## src/rtl/calc_result_display_if.sv

```systemverilog
// Handshake/result bundle between the calculator datapath and the result display stage.
// The master drives the result strobe; the slave returns status and the scanned display lines.
interface calc_result_display_if;
    logic       load;
    logic [8:0] result;
    logic       err;
    logic       busy;
    logic       valid;
    logic [3:0] an;
    logic [6:0] seg;

    modport master (output load, output result, output err,
                    input busy, input valid, input an, input seg);
    modport slave  (input load, input result, input err,
                    output busy, output valid, output an, output seg);
endinterface

```

## src/rtl/calc_result_display.sv

```systemverilog
// Captures a signed 9-bit calculator result, converts its magnitude to BCD by double-dabble
// and scans it onto a 4-digit multiplexed 7-segment display (sign, hundreds, tens, units).
module calc_result_display #(
    parameter int REFRESH_DIV    = 50000,
    parameter bit SEG_ACTIVE_LOW = 1'b1
) (
    input logic                  clk,
    input logic                  reset,
    calc_result_display_if.slave bus
);
    localparam int CW = (REFRESH_DIV > 1) ? $clog2(REFRESH_DIV) : 1;

    localparam logic [3:0] SYM_MINUS = 4'd10;
    localparam logic [3:0] SYM_E     = 4'd11;
    localparam logic [3:0] SYM_R     = 4'd12;
    localparam logic [3:0] SYM_BLANK = 4'd15;

    typedef enum logic [1:0] {
        S_IDLE    = 2'd0,
        S_CONVERT = 2'd1,
        S_COMMIT  = 2'd2
    } state_t;

    state_t          state_r, state_s;
    logic            sign_r, err_r, valid_r;
    logic [8:0]      mag_r;
    logic [8:0]      mag_s;
    logic [11:0]     bcd_r;
    logic [3:0]      cnt_r;
    logic            disp_sign_r, disp_err_r;
    logic [3:0]      disp_d2_r, disp_d1_r, disp_d0_r;
    logic [CW-1:0]   refresh_r;
    logic [1:0]      digit_r;
    logic [3:0]      sym_s;

    // One double-dabble step: bias nibbles >= 5 by 3, then shift in the next magnitude bit.
    function automatic logic [11:0] dd_step(input logic [11:0] b, input logic in_bit);
        logic [11:0] a;
        a = b;
        for (int i = 0; i < 3; i++) begin
            if (a[4*i +: 4] >= 4'd5) a[4*i +: 4] = a[4*i +: 4] + 4'd3;
            else                     a[4*i +: 4] = a[4*i +: 4];
        end
        return {a[10:0], in_bit};
    endfunction

    // Active-low {g..a} pattern for a digit or display symbol.
    function automatic logic [6:0] seg_code(input logic [3:0] s);
        case (s)
            4'd0:    return 7'b1000000;
            4'd1:    return 7'b1111001;
            4'd2:    return 7'b0100100;
            4'd3:    return 7'b0110000;
            4'd4:    return 7'b0011001;
            4'd5:    return 7'b0010010;
            4'd6:    return 7'b0000010;
            4'd7:    return 7'b1111000;
            4'd8:    return 7'b0000000;
            4'd9:    return 7'b0010000;
            4'd10:   return 7'b0111111;
            4'd11:   return 7'b0000110;
            4'd12:   return 7'b0101111;
            default: return 7'b1111111;
        endcase
    endfunction

    // Negation in 9 bits maps -256 (9'h100) onto magnitude 256 without overflow.
    assign mag_s = bus.result[8] ? (9'd0 - bus.result) : bus.result;

    // Sequencer state register.
    always_ff @(posedge clk) begin
        if (reset) state_r <= S_IDLE;
        else       state_r <= state_s;
    end

    // Next-state logic; loads arriving outside IDLE are ignored.
    always_comb begin
        state_s = state_r;
        case (state_r)
            S_IDLE: begin
                if (bus.load) state_s = S_CONVERT;
                else          state_s = S_IDLE;
            end
            S_CONVERT: begin
                if (cnt_r == 4'd8) state_s = S_COMMIT;
                else               state_s = S_CONVERT;
            end
            S_COMMIT: state_s = S_IDLE;
            default:  state_s = S_IDLE;
        endcase
    end

    // Capture, conversion and atomic commit into the display registers.
    always_ff @(posedge clk) begin
        if (reset) begin
            sign_r      <= 1'b0;
            err_r       <= 1'b0;
            mag_r       <= 9'd0;
            bcd_r       <= 12'd0;
            cnt_r       <= 4'd0;
            valid_r     <= 1'b0;
            disp_sign_r <= 1'b0;
            disp_err_r  <= 1'b0;
            disp_d2_r   <= 4'd0;
            disp_d1_r   <= 4'd0;
            disp_d0_r   <= 4'd0;
        end else begin
            case (state_r)
                S_IDLE: begin
                    if (bus.load) begin
                        sign_r <= bus.result[8];
                        err_r  <= bus.err;
                        mag_r  <= mag_s;
                        bcd_r  <= 12'd0;
                        cnt_r  <= 4'd0;
                    end
                end
                S_CONVERT: begin
                    bcd_r <= dd_step(bcd_r, mag_r[8]);
                    mag_r <= {mag_r[7:0], 1'b0};
                    cnt_r <= cnt_r + 4'd1;
                end
                S_COMMIT: begin
                    disp_sign_r <= sign_r;
                    disp_err_r  <= err_r;
                    disp_d2_r   <= bcd_r[11:8];
                    disp_d1_r   <= bcd_r[7:4];
                    disp_d0_r   <= bcd_r[3:0];
                    valid_r     <= 1'b1;
                end
                default: ;
            endcase
        end
    end

    // Free-running digit scan, independent of the conversion sequencer.
    always_ff @(posedge clk) begin
        if (reset) begin
            refresh_r <= '0;
            digit_r   <= 2'd0;
        end else if (refresh_r == CW'(REFRESH_DIV - 1)) begin
            refresh_r <= '0;
            digit_r   <= digit_r + 2'd1;
        end else begin
            refresh_r <= refresh_r + CW'(1);
        end
    end

    // Symbol for the active digit, with error text and leading-zero blanking.
    always_comb begin
        sym_s = SYM_BLANK;
        if (disp_err_r) begin
            case (digit_r)
                2'd0:    sym_s = SYM_R;
                2'd1:    sym_s = SYM_R;
                2'd2:    sym_s = SYM_E;
                default: sym_s = SYM_BLANK;
            endcase
        end else begin
            case (digit_r)
                2'd0:    sym_s = disp_d0_r;
                2'd1:    sym_s = (disp_d2_r == 4'd0 && disp_d1_r == 4'd0) ? SYM_BLANK : disp_d1_r;
                2'd2:    sym_s = (disp_d2_r == 4'd0) ? SYM_BLANK : disp_d2_r;
                default: sym_s = disp_sign_r ? SYM_MINUS : SYM_BLANK;
            endcase
        end
    end

    assign bus.busy  = (state_r != S_IDLE);
    assign bus.valid = valid_r;
    assign bus.an    = ~(4'b0001 << digit_r);
    assign bus.seg   = SEG_ACTIVE_LOW ? seg_code(sym_s) : ~seg_code(sym_s);
endmodule

```

## src/flat_wrapper.sv

```systemverilog
// flat-port wrapper written by rule: the top's interface ports become plain ports
module calc_result_display_flat 
#(
    parameter int REFRESH_DIV    = 50000,
    parameter bit SEG_ACTIVE_LOW = 1'b1
)
  (clk, reset, bus_load, bus_result, bus_err, bus_busy, bus_valid, bus_an, bus_seg);
  calc_result_display_if bus_i ();
  input logic clk;
  input logic reset;
  input wire logic [$bits(bus_i.load)-1:0] bus_load;
  input wire logic [$bits(bus_i.result)-1:0] bus_result;
  input wire logic [$bits(bus_i.err)-1:0] bus_err;
  output wire logic [$bits(bus_i.busy)-1:0] bus_busy;
  output wire logic [$bits(bus_i.valid)-1:0] bus_valid;
  output wire logic [$bits(bus_i.an)-1:0] bus_an;
  output wire logic [$bits(bus_i.seg)-1:0] bus_seg;
  assign bus_i.load = bus_load;
  assign bus_i.result = bus_result;
  assign bus_i.err = bus_err;
  assign bus_busy = bus_i.busy;
  assign bus_valid = bus_i.valid;
  assign bus_an = bus_i.an;
  assign bus_seg = bus_i.seg;
  calc_result_display #(.REFRESH_DIV(REFRESH_DIV), .SEG_ACTIVE_LOW(SEG_ACTIVE_LOW)) u_core (.clk(clk), .reset(reset), .bus(bus_i));
endmodule
```

## config.mk

```make
export PLATFORM = asap7
export DESIGN_NAME = calc_result_display_flat
export DESIGN_NICKNAME = d
export VERILOG_FILES = /design/src/rtl/calc_result_display_if.sv /design/src/rtl/calc_result_display.sv /design/src/flat_wrapper.sv
export SDC_FILE = /design/constraint.sdc
export NUM_CORES = 1
export LEC_CHECK = 0
export ABC_AREA = 1
export BUFFER_PORTS_ARGS = -buffer_cell BUFx2_ASAP7_75t_R
export CORE_ASPECT_RATIO = 0.8
export CORE_MARGIN = 1.2
export CORE_UTILIZATION = 55
export CORNER = BC
export CTS_CLUSTER_SIZE = 8
export DETAILED_ROUTE_END_ITERATION = 10
export GPL_TIMING_DRIVEN = 0
export PLACE_DENSITY = 0.73
export SYNTH_ARGS = -nofsm -noshare
export SYNTH_HDL_FRONTEND = slang
export SYNTH_SLANG_ARGS = --single-unit
```

## constraint.sdc

```tcl
# times in ps, capacitances in fF
create_clock -name clk -period 236 [get_ports clk]
set_input_delay 23.6 -clock clk [delete_from_list [all_inputs] [get_ports clk]]
set_output_delay 23.6 -clock clk [all_outputs]
set_load 10 [all_outputs]
```

# Word level (Yosys, flattened, before mapping)
# Memories as Yosys holds them, arrays and structs flattened.
# Cells that the tools add are included.
[word_totals] romBits=112 ramBits=0 elab_cells=64 memories=1 register_bits=62 latchBits=0 output_inout_bits=13 input_bits=13
[memory_table] memory="(name not given)" words=16 width=7 rd=1 rd_ports_with_merged_regs=0 wr=0 line_no="calc_result_display.sv:49" text="case (s)"
[op_classes] n_bitwise=1 shift=1 add_sub_neg=7 mul=0 reduce_logical=11 n_eq_ne=7 div=0 n_lt_le_gt_ge=3 n_mux=19
[ops] operator="$mux 4" n=6
[ops] operator="$pmux 12 s2" n=1
[ops] operator="$mux 9" n=2
[ops] operator="$pmux 9 s2" n=1
[ops] operator="$add 16x1->16 const B" n=1
[ops] operator="$eq 16x16->1 const B" n=1
[ops] operator="$ge 4x3->1 const B" n=3
[ops] operator="$mux 12" n=1
[ops] operator="$pmux 4 s3" n=1
[ops] operator="$sub 1x9->9 const A" n=1
[ops] operator="$add 4x2->4 const B" n=2
[ops] operator="$logic_not 4->1" n=2
[ops] operator="$pmux 4 s2" n=1
[ops] operator="$mux 3" n=2
[ops] operator="$pmux 3 s2" n=1
[ops] operator="$add 4x1->4 const B" n=1
[ops] operator="$eq 2x1->1 const B" n=2
[ops] operator="$eq 2x2->1 const B" n=2
[ops] operator="$eq 4x4->1 const B" n=1
[ops] operator="$logic_not 2->1" n=2
[ops] operator="$not 4->4" n=1
[ops] operator="$pmux 2 s2" n=1
[ops] operator="$reduce_and 2->1" n=2
[ops] operator="$reduce_bool 2->1" n=2
[ops] operator="8 further kinds" n=9

# Logic depth before layout (Yosys ltp)
# Gate-level depths: netlist (run 1).
# An unclocked memory read counts as a cell.
[logic_depth] word_depth=6 ltp_mapped=11 depth_no_buf=10

# Worst setup path before layout (run 1)
# No wires, ideal clock.
[synth_path] path_kind="register -> output" startpoint="register u_core.digit_r[0]" endpoint="output bus_seg[0]" setup_slack_ps=-1.5 arrival_ps=213.9 t_required_ps=212.4 stages_incl_launch_ff=12 n_path_buf=1 cell_sequence="DFFHQNx1 BUFx12f NAND2x2 OR2x2 NAND2x2 INVx3 NAND2x2 NOR2x2 AOI21x1 INVx3 NOR2x2 OAI21x1"
[synth_via] elab_chain_cells=5 word_cells_on_any_way=8
[synth_lines] item="from (decl)" line_no="calc_result_display.sv:33" text="logic [1:0] digit_r;"
[synth_lines] item="from (signal assigned)" line_no="calc_result_display.sv:143" text="digit_r <= digit_r + 2'd1;"
[synth_lines] item="$eq 2x1->1 or $logic_not 2->1 (tied branches)" line_no="calc_result_display.sv:153, calc_result_display.sv:160"
[synth_lines] item="$reduce_or 2->1 (no line)"
[synth_lines] item="$pmux 3 s2" line_no="calc_result_display.sv:153" text="case (digit_r)"
[synth_lines] item="$mux 4 (*)" line_no="calc_result_display.sv:152" text="if (disp_err_r) begin"
[synth_lines] item="$mem_v2 16x7 (*)"
[synth_lines] item="to (decl)" line_no="flat_wrapper.sv:17" text="output wire logic [$bits(bus_i.seg)-1:0] bus_seg;"
# Mark *: on every way between the ends. The rest lies on a longest branch, timed or not.

# Worst setup path in the final report (run 1)
[layout_path] startpoint="register u_core.digit_r[0]" endpoint="output bus_seg[3]"
# The elaborated chain is that of the path after synthesis.

==> results of run 1 <==
## flip-flops by register name, summed over array words and instances (netlist names)
name and count:
u_core.bcd_r 12, u_core.bus.valid 1, u_core.cnt_r 4, u_core.digit_r 2, u_core.disp_d0_r 4, u_core.disp_d1_r 4, u_core.disp_d2_r 4, u_core.disp_err_r 1
u_core.disp_sign_r 1, u_core.err_r 1, u_core.mag_r 9, u_core.refresh_r 16, u_core.sign_r 1, u_core.state_r 2
## cell usage after synthesis (all sizes together) (3+ instances only)
cell / number
NOR2: 52
NAND2: 68
BUF: 14
OAI21: 28
DFFHQN: 62
OA21: 19
AO32: 7
AOI21: 39
INV: 79
XOR2: 5
AO21: 28
AND2: 14
AND4: 4
OA211: 4
AND3: 17
OR4: 3
NAND3: 3
## per-layer routing
metal | vias to the layer above | wire (um)
M6 | 0 | 0
M3 | 134 | 428
M5 | 0 | 20
M7 | - | 0
M4 | 23 | 57
M1 | 1584 | -
M2 | 1995 | 381
## how the worst max path moves through the flow
stage,start,to,slack (ps)
4_1_cts,u_core.digit_r[0],bus_seg[0],-42
3_5_place_dp,u_core.disp_d2_r[3],bus_seg[5],-8
6_report,u_core.digit_r[0],bus_seg[3],-42
5_1_grt,u_core.digit_r[0],bus_seg[3],-55
3_3_place_gp,u_core.disp_d2_r[3],bus_seg[5],-7
2_1_floorplan,u_core.digit_r[0],bus_seg[0],0.4
## cell type report
| type | instances | area share, % |
|---|---|---|
| plain buffers | 14 | 2.00 |
| flip-flops and latches | 62 | 28.9 |
| well taps | 64 | 2.98 |
| repair buffers | 45 | 6.58 |
| multi-input cells | 303 | 50.9 |
| clock buffers | 13 | 2.70 |
| inverters | 79 | 5.95 |
## where the power goes
part           internal (mW)  total [mW]  switching, mW  leakage [nW]
Sequential             0.406       0.412        0.00606          10.3
Clock                  0.181       0.315          0.134          1.41
Combinational         0.0322      0.0771         0.0449          31.6
Total                  0.619       0.804          0.185          43.4
## cell families (layout without fill, tap and decap cells)
family                 count (synthesis)  in the layout  share of synthesized area [%]
XOR/XNOR                               6              6                           1.78
AO/OA/AOI/OAI                        131            131                           26.2
flip-flops                            62             62                           32.9
buffers and inverters                 93            151                           9.09
AND/OR/NAND/NOR                      166            166                           30.0
## per-stage QoR
step | util [%] | hold slack, ps | setup TNS, ps | total power [mW]
global route | 65.3 | 2.37 | -342 | 0.825
CTS | 65.0 | 2.91 | -252 | 0.809
floorplan | - | 29.2 | 0 | 0.488
detailed placement | 60.9 | 36.0 | -22.7 | 0.502
finish | 65.3 | 3.91 | -262 | 0.804
global placement | 60.9 | 35.5 | -20.6 | 0.501
## repair_timing
action	4_1_cts	5_1_grt
gates cloned	1	0
hold endpoints to repair	3	0
pin swaps	20	18
setup endpoints to repair	7	7
resized for setup	29	0
setup buffers	14	3
hold buffers	3	0
## worst max-delay path, delay by kind of cell, from the launching register on
kind	cells	cell delay, ps
AOI/OAI and AO/OA	3	41
buffers and inverters	4	64
DFF	1	42
and+or+nand+nor	4	57
==> reports/summary.txt, run 1 <==
Synth Warn # - 1
FF+latch count, synth - 62
Worst r2r src - u_core.refresh_r[0]
Most frequent cells in the layout - INVx1 (71), DFFHQNx1 (59), NAND2x1 (56)
Final Hold Vio Count - 0
CP required - 212 ps
Clk buf depth - 2
Vias post-DR - 3736
Busiest layer in global routing - M2
Cell Area, Synth - 54.9 um^2
Vias in the first global route - 3550
Layout Cells excl Fill - 580
Slowest CP cell - DFFHQNx1
FF-to-FF path depth - 10
Top_reg_cell synth - DFFHQNx1
Achievable Freq - 3600 MHz
Latest clock arrival within the worst-skew pair - 45 ps
RR Endpoint - u_core.refresh_r[15]
Unrepaired setup endpoints after global routing - true
Largest net degree at the start of global routing - 11
Share of cells above drive strength 1 - 30.4%
Period minus WS final - 278 ps
Diodes inserted - 0
Die area - 154 um^2
Register area - 18.1 um^2
CTS Buf Count - 9
GR Util M4 - 2.93%
Post-DRT Antenna Nets - 0
Critical-path maximum fanout - 5
First-pass GRT wire length - 1530 um
Pre-CTS setup slack - -7.65 ps
Pins Over Slew Limit - 0
Multi-input gate area - 31.9 um^2
GRT Overall Usage - 7.71%
Max-slew headroom - 81.7%
Area Growth Syn to Fin - 14.3%
Avg Cell Area, Syn - 0.120 um^2
Synth area leader - DFFHQNx1
CP Cell Sequence - BUFx12 > BUFx6f > NOR2x2 > INVx3 > AOI21x1 > NOR2x1 > NAND2x1 > OAI21x1 > NAND2x1 > OAI21x1 > BUFx6f
Leakage - 43.4 nW
GRT M2 Usage - 17.9%
Layout Skew - 2.77 ps
Seq/Total Area, Yosys - 32.9%
CTS HTree Levels - 3
RePlAce Congestion - 0.543
Arr. time, crit path - 254 ps
Drt first pass iters - 4
Placed cell area - 58.5 um^2
DIE WIDTH - 13.6 um
Nets@finish - 527
Hold Path End - u_core.mag_r[6]
Outcome - finished, violations left
DRC - 0
Worst Setup End Kind - primary output
Fill cells - 530
CTS tree - done
Crit share post-route - 118%
Post-Syn Instances - 458
Wire length per cell - 1.53 um
Least-Margin Pin Slew - 58.5 ps
Hold crit path type - in -> reg
Core Box Area - 96.1 um^2
Global routing usage on M3 - 14.7%
Failing checks - setup timing
CP Launch Type - flip-flop
Peak supply drop - 0.00786 V
Hpwl dp - 685 um
Port Buf Inserts - 24
Synth top area cells - DFFHQNx1 (33%), NAND2x1 (9.1%), AOI21x1 (8.3%)
Initial cell density of the core - 57.1%
Vias/cell - 6.44
Placed Instances - 546
Yosys cell types - 36
Crit path kind - reg -> out
Async set-reset flop share out of synthesis - 0%
Root Buffer - BUFx4
WL final - 888 um
Row count - 32
Gr ovfl total - 0
Worst reg2reg setup slack - 35 ps
Maximum capacitance violations - 0
Setup ws final - -42.0 ps
Hold Path Depth - 4
CTS sink count - 62
First DRT Iteration DRCs - 42
Die Y - 11.3 um
PD cells - 12800 nW/um^2
Cell area after layout - 62.7 um^2
Setup violators final - 7
Synth Net Count - 471
Synth top area share - 32.9%
Commonest non-fill, non-tap cell in the layout - INVx1
CTS clock-pin slew for the worst setup and hold paths - 15 ps
Boundary pin count - 26
Hold_sp - bus_result[6]
Crit-path max cell delay - 42 ps
Power figures use the tool's default switching activity.
==> run 2: changes to the inputs <==
--- a/config.mk
+++ b/config.mk
@@ -5,7 +5,6 @@
 export SDC_FILE = /design/constraint.sdc
 export NUM_CORES = 1
 export LEC_CHECK = 0
-export ABC_AREA = 1
 export BUFFER_PORTS_ARGS = -buffer_cell BUFx2_ASAP7_75t_R
 export CORE_ASPECT_RATIO = 0.8
 export CORE_MARGIN = 1.2
@@ -14,7 +13,7 @@
 export CTS_CLUSTER_SIZE = 8
 export DETAILED_ROUTE_END_ITERATION = 10
 export GPL_TIMING_DRIVEN = 0
-export PLACE_DENSITY = 0.73
+export PLACE_DENSITY = 0.74
 export SYNTH_ARGS = -nofsm -noshare
 export SYNTH_HDL_FRONTEND = slang
 export SYNTH_SLANG_ARGS = --single-unit
==> reports/summary.txt, run 2 <==
Outcome - finished, violations left (unchanged)
Failing checks - setup timing (unchanged)
Yosys cell types - 30 (was 36)
Sw Ratio - 21.5% (was 23.0%)
Share of cells above drive strength 1 - 42.5% (was 30.4%)
DIE WIDTH - 13.0 um (was 13.6 um)
Synth Net Count - 405 (was 471)
Area Growth Syn to Fin - 18.8% (was 14.3%)
Crit share post-route - 120% (was 118%)
FF+latch count, synth - 62 (unchanged)
DR WL M3 - 414 um (was 428 um)
Post-Syn Instances - 392 (was 458)
Wire length per cell - 1.69 um (was 1.53 um)
CP required - 212 ps (about the same)
Maximum capacitance violations - 0 (unchanged)
Vias in the first global route - 3275 (was 3550)
Leakage - 43.6 nW (was 43.4 nW)
Final Hold Vio Count - 0 (unchanged)
Row count - 30 (was 32)
Nets@finish - 462 (was 527)
GRT Overall Usage - 7.57% (was 7.71%)
Pins Over Slew Limit - 0 (unchanged)
Die area - 141 um^2 (was 154 um^2)
Synth top area share - 36.8% (was 32.9%)
Initial cell density of the core - 57.8% (was 57.1%)
Worst Setup End Kind - primary output (unchanged)
Most frequent cells in the layout - DFFHQNx1 (62), BUFx2 (51), NAND2x1 (45) (was INVx1 (71), DFFHQNx1 (59), NAND2x1 (56))
Hpwl dp - 610 um (was 685 um)
Boundary pin count - 26 (unchanged)
Placed cell area - 52.6 um^2 (was 58.5 um^2)
Cell area after layout - 58.3 um^2 (was 62.7 um^2)
Crit path kind - reg -> out (unchanged)
CTS tree - done (unchanged)
Avg Cell Area, Syn - 0.125 um^2 (was 0.120 um^2)
CTS sink count - 62 (unchanged)
Critical-path maximum fanout - 6 (was 5)
Synth top area cells - DFFHQNx1 (37%), NAND2x1 (8.2%), OA211x2 (4.5%) (was DFFHQNx1 (33%), NAND2x1 (9.1%), AOI21x1 (8.3%))
Unrepaired setup endpoints after global routing - true (unchanged)
First DRT Iteration DRCs - 61 (was 42)
Synth Warn # - 1 (unchanged)
Root Buffer - BUFx2 (was BUFx4)
CP Launch Type - flip-flop (unchanged)
Max reg flops - 16 (unchanged)
First-pass GRT wire length - 1440 um (was 1530 um)
Period minus WS final - 283 ps (was 278 ps)
NetSw - 196 uW (was 185 uW)
CTS HTree Levels - 3 (unchanged)
Combinational Power Share - 8.2% (was 9.6%)
Seq/Total Area, Yosys - 36.8% (was 32.9%)
Die Y - 10.8 um (was 11.3 um)
DRC - 0 (unchanged)
Max-slew headroom - 84.9% (was 81.7%)
Largest registers - u_core.refresh_r (16), u_core.bcd_r (12), u_core.mag_r (9) (unchanged)
Core Box Area - 84.9 um^2 (was 96.1 um^2)
Layout Skew - 4.01 ps (was 2.77 ps)
Least-Margin Pin Slew - 48.4 ps (was 58.5 ps)
Top_reg_cell synth - DFFHQNx1 (unchanged)
PD cells - 15700 nW/um^2 (was 12800 nW/um^2)
RePlAce Congestion - 0.532 (was 0.543)
Cell-internal power - 718 uW (was 619 uW)
Synth area leader - DFFHQNx1 (unchanged)
Hold crit path type - in -> reg (unchanged)
Final hold slack - 5.38 ps (was 3.91 ps)
Post-DRT Antenna Nets - 0 (unchanged)
Diodes inserted - 0 (unchanged)
Setup violators final - 7 (unchanged)
Commonest non-fill, non-tap cell in the layout - DFFHQNx1 (was INVx1)
CTS clock-pin slew for the worst setup and hold paths - 27 ps (was 15 ps)
WL final - 868 um (was 888 um)
Largest net degree at the start of global routing - 12 (was 11)
Cell Area, Synth - 49.1 um^2 (was 54.9 um^2)
Peak supply drop - 0.00587 V (was 0.00786 V)
CTS Buf Count - 9 (unchanged)
Tot Pwr - 915 uW (was 804 uW)
Setup ws final - -46.6 ps (was -42.0 ps)
Achievable Freq - 3540 MHz (was 3600 MHz)
Gr ovfl total - 0 (unchanged)
WL M2 - 370 um (was 381 um)
Port Buf Inserts - 23 (was 24)
Vias post-DR - 3636 (was 3736)
Arr. time, crit path - 259 ps (was 254 ps)
Top reg by flops - u_core.refresh_r (unchanged)
Async set-reset flop share out of synthesis - 0% (unchanged)
Seq pwr share - 44.6% (was 51.2%)
Clock power frac - 47.3% (was 39.2%)
Most common cell in the netlist - DFFHQNx1 (was INVx1)
Latest clock arrival within the worst-skew pair - 46 ps (was 45 ps)
Post-synth top cells - DFFHQNx1 (62), NAND2x1 (46), INVx1 (38) (was INVx1 (71), DFFHQNx1 (62), NAND2x1 (57))
WL M4 - 63 um (was 57 um)
Vias/cell - 7.07 (was 6.44)
Clk buf depth - 2 (unchanged)
Drt first pass iters - 4 (unchanged)
[run 2: layout make-up]
cell class | instances | area [um^2]
fillers | 444 | 26.6
inverters | 38 | 1.71
well taps | 60 | 1.75
plain buffers | 28 | 2.27
multi-input cells | 263 | 27.6
clock buffers | 15 | 2.46
clock inverters | 1 | 0.0729
flip-flops and latches | 62 | 18.1
repair buffers | 47 | 4.37
[run 2: path summary, 6_finish.rpt]
check                                         start  slack (ps)  cells past startpoint                    to
worst min-delay path                  bus_result[8]           5                      2         u_core.sign_r
worst min register to register      u_core.mag_r[4]          46                      2       u_core.mag_r[5]
worst max register to register  u_core.refresh_r[2]           7                      6  u_core.refresh_r[15]
worst max-delay path            u_core.disp_d2_r[0]         -47                      7            bus_seg[0]
[run 2: logic make-up after synthesis]
logic type | Yosys count | synth area share (%)
compound gates | 96 | 23.1
xor+xnor | 12 | 3.92
buf+inv | 67 | 7.69
flops | 62 | 36.8
simple gates | 155 | 28.5
[run 2: power groups by stage]
stage,Sequential [mW],Combinational [mW],Clock [mW]
global placement,0.425,0.0703,0
CTS,0.408,0.0744,0.435
detailed placement,0.425,0.0707,0
finish,0.408,0.0747,0.432
global route,0.408,0.0780,0.448
floorplan,0.424,0.0583,0
[run 2: worst max-delay path, cell delays in order (launching register included)]
cell and delay, ps:
DFFHQNx1 43, AND4x2 34, AO21x1 18, AOI221x1 28
OR3x2 37, AO21x1 17, AO21x2 18, BUFx6f 16
[run 2: metrics by stage]
step | instances | setup TNS (ps) | util [%] | worst slack (ps)
3_5_place_dp | 475 | -120 | 62.0 | -25.3
5_1_grt | 514 | -350 | 68.7 | -55.0
6_report | 514 | -285 | 68.7 | -46.6
2_1_floorplan | 392 | -5.25 | - | -5.25
4_1_cts | 510 | -267 | 68.1 | -44.1
3_3_place_gp | 475 | -116 | 62.0 | -25.2
[run 2: layer usage]
metal | vias to the layer above | global-route usage [%] | part of all wire [%]
M7 | - | 0 | 0
M6 | 0 | 0 | 0
M5 | 0 | 1.66 | 2.2
M4 | 24 | 2.56 | 7.3
M3 | 148 | 14.4 | 48
M2 | 1996 | 18.2 | 43
M1 | 1468 | - | -
[run 2: timing repair]
action                                  in CTS  in global routing
setup buffers                               18                  4
pin swaps                                    8                 11
endpoints found under the setup margin       8                  8
gates resized for setup                     38                  2
hold buffers                                 2                  0
endpoints found under the hold margin        6                  0
gates cloned                                 0                  0
==> run 3: changes to the inputs <==
--- a/config.mk
+++ b/config.mk
@@ -5,6 +5,7 @@
 export SDC_FILE = /design/constraint.sdc
 export NUM_CORES = 1
 export LEC_CHECK = 0
+export ABC_AREA = 1
 export BUFFER_PORTS_ARGS = -buffer_cell BUFx2_ASAP7_75t_R
 export CORE_ASPECT_RATIO = 0.8
 export CORE_MARGIN = 1.2
@@ -13,7 +14,8 @@
 export CTS_CLUSTER_SIZE = 8
 export DETAILED_ROUTE_END_ITERATION = 10
 export GPL_TIMING_DRIVEN = 0
-export PLACE_DENSITY = 0.74
+export PLACE_DENSITY = 0.73
+export SETUP_SLACK_MARGIN = 20.0
 export SYNTH_ARGS = -nofsm -noshare
 export SYNTH_HDL_FRONTEND = slang
 export SYNTH_SLANG_ARGS = --single-unit
==> reports/summary.txt, run 3 (same netlist as run 1, synthesis figures left out) <==
Drt first pass iters - 3 (was 4)
Layout Skew - 2.73 ps (was 4.01 ps)
DIE WIDTH - 13.6 um (was 13.0 um)
Arr. time, crit path - 251 ps (was 259 ps)
Cell area after layout - 63.4 um^2 (was 58.3 um^2)
Placed cell area - 58.7 um^2 (was 52.6 um^2)
CTS HTree Levels - 3 (unchanged)
CTS Buf Count - 9 (unchanged)
Top reg by flops - u_core.refresh_r (unchanged)
Setup ws final - -38.2 ps (was -46.6 ps)
Share of cells above drive strength 1 - 32.4% (was 42.5%)
Vias in the first global route - 3622 (was 3275)
Achievable Freq - 3650 MHz (was 3540 MHz)
Maximum capacitance violations - 0 (unchanged)
Leakage - 44.2 nW (was 43.6 nW)
CTS tree - done (unchanged)
Row count - 32 (was 30)
Fill cells - 560 (was 444)
Hold crit path type - in -> reg (unchanged)
Commonest non-fill, non-tap cell in the layout - INVx1 (was DFFHQNx1)
Port Buf Inserts - 24 (was 23)
Pre-CTS setup slack - -7.27 ps (was -25.3 ps)
Diodes inserted - 0 (unchanged)
Max reg flops - 16 (unchanged)
WL final - 922 um (was 868 um)
Clk buf depth - 2 (unchanged)
Hpwl dp - 704 um (was 610 um)
Final Hold Vio Count - 0 (unchanged)
Least-Margin Pin Slew - 57.2 ps (was 48.4 ps)
Root Buffer - BUFx4 (was BUFx2)
Placed Instances - 546 (was 475)
Unrepaired setup endpoints after global routing - true (unchanged)
First-pass GRT wire length - 1550 um (was 1440 um)
Period minus WS final - 274 ps (was 283 ps)
Initial cell density of the core - 57.1% (was 57.8%)
Area Growth Syn to Fin - 15.5% (was 18.8%)
RePlAce Congestion - 0.527 (was 0.532)
Pins Over Slew Limit - 0 (unchanged)
DRC - 0 (unchanged)
Worst Setup End Kind - primary output (unchanged)
Gr ovfl total - 0 (unchanged)
Core Box Area - 96.1 um^2 (was 84.9 um^2)
CP required - 212 ps (about the same)
Crit path kind - reg -> out (unchanged)
Vias post-DR - 3808 (was 3636)
Largest registers - u_core.refresh_r (16), u_core.bcd_r (12), u_core.mag_r (9) (unchanged)
Largest net degree at the start of global routing - 11 (was 12)
Die area - 154 um^2 (was 141 um^2)
GRT Overall Usage - 7.73% (was 7.57%)
Wire length per cell - 1.57 um (was 1.69 um)
Failing checks - setup timing (unchanged)
Setup violators final - 7 (unchanged)
Post-DRT Antenna Nets - 0 (unchanged)
First DRT Iteration DRCs - 48 (was 61)
Crit share post-route - 116% (was 120%)
Latest clock arrival within the worst-skew pair - 46 ps (about the same)
CP Launch Type - flip-flop (unchanged)
PD cells - 12300 nW/um^2 (was 15700 nW/um^2)
CTS clock-pin slew for the worst setup and hold paths - 15 ps (was 27 ps)
Vias/cell - 6.47 (was 7.07)
Setup_tns - -243 ps (was -285 ps)
CTS sink count - 62 (unchanged)
Outcome - finished, violations left (unchanged)
Max-slew headroom - 82.1% (was 84.9%)
Critical-path maximum fanout - 8 (was 6)
Most frequent cells in the layout - INVx1 (69), DFFHQNx1 (60), NAND2x1 (53) (was DFFHQNx1 (62), BUFx2 (51), NAND2x1 (45))
Nets@finish - 533 (was 462)
Peak supply drop - 0.00734 V (was 0.00587 V)
Die Y - 11.3 um (was 10.8 um)
Boundary pin count - 26 (unchanged)
Layout Cells excl Fill - 589 (was 514)
-- run 3: path summary, 6_finish.rpt --
check	from	end	slack, ps	depth (start not counted)
max	u_core.digit_r[0]	bus_seg[0]	-38	10
min	bus_result[6]	u_core.mag_r[6]	4	4
max reg2reg	u_core.refresh_r[0]	u_core.refresh_r[14]	37	9
min reg2reg	u_core.sign_r	u_core.sign_r	36	1
-- run 3: per-layer routing --
layer | part of all wire (%) | global-route usage, % | vias up | routed length [um]
M7 | 0 | 0 | - | 0
M6 | 0 | 0 | 0 | 0
M5 | 3.0 | 2.32 | 0 | 28
M4 | 6.4 | 2.41 | 26 | 59
M3 | 47 | 15.1 | 147 | 436
M2 | 43 | 17.8 | 2036 | 398
M1 | - | - | 1599 | -
-- run 3: final cells by class --
cell class              instances  area, um^2  share of cell area (%)
plain buffers                  14        1.25                    1.98
clock buffers                  16        1.63                    2.58
inverters                      79        3.76                    5.94
multi-input cells             303        32.1                    50.7
flip-flops and latches         62        18.1                    28.6
well taps                      64        1.87                    2.95
repair buffers                 51        4.64                    7.32
-- run 3: through the flow --
stage | hold slack (ps) | power, mW | utilization [%]
detailed placement | 35.8 | 0.502 | 61.0
floorplan | 29.2 | 0.488 | -
CTS | 3.62 | 0.784 | 65.3
global placement | 35.7 | 0.501 | 61.0
finish | 4.23 | 0.781 | 65.9
global route | 2.36 | 0.798 | 65.9
-- run 3: critical path, cell delays in order, from the launching register on --
cell and delay (ps):
DFFHQNx1 38, BUFx12 23, NOR2x2 12, AOI21x1 14, NAND2x2 17, NOR2x1 12
NAND2x1 14, NOR2x1 16, OAI21x1 22, OAI21x1 14, BUFx6f 19
-- run 3: repair_timing --
item,CTS,global route
hold buffers,3,0
endpoints found under the hold margin,3,0
resized for setup,25,2
endpoints found under the setup margin,7,7
pin swaps,16,18
setup buffers,18,6
-- run 3: power breakdown --
| part | internal [mW] | switching [mW] | leakage (nW) |
|---|---|---|---|
| logic | 0.0322 | 0.0452 | 32.7 |
| registers | 0.406 | 0.00612 | 10.3 |
| clock network | 0.156 | 0.136 | 1.22 |
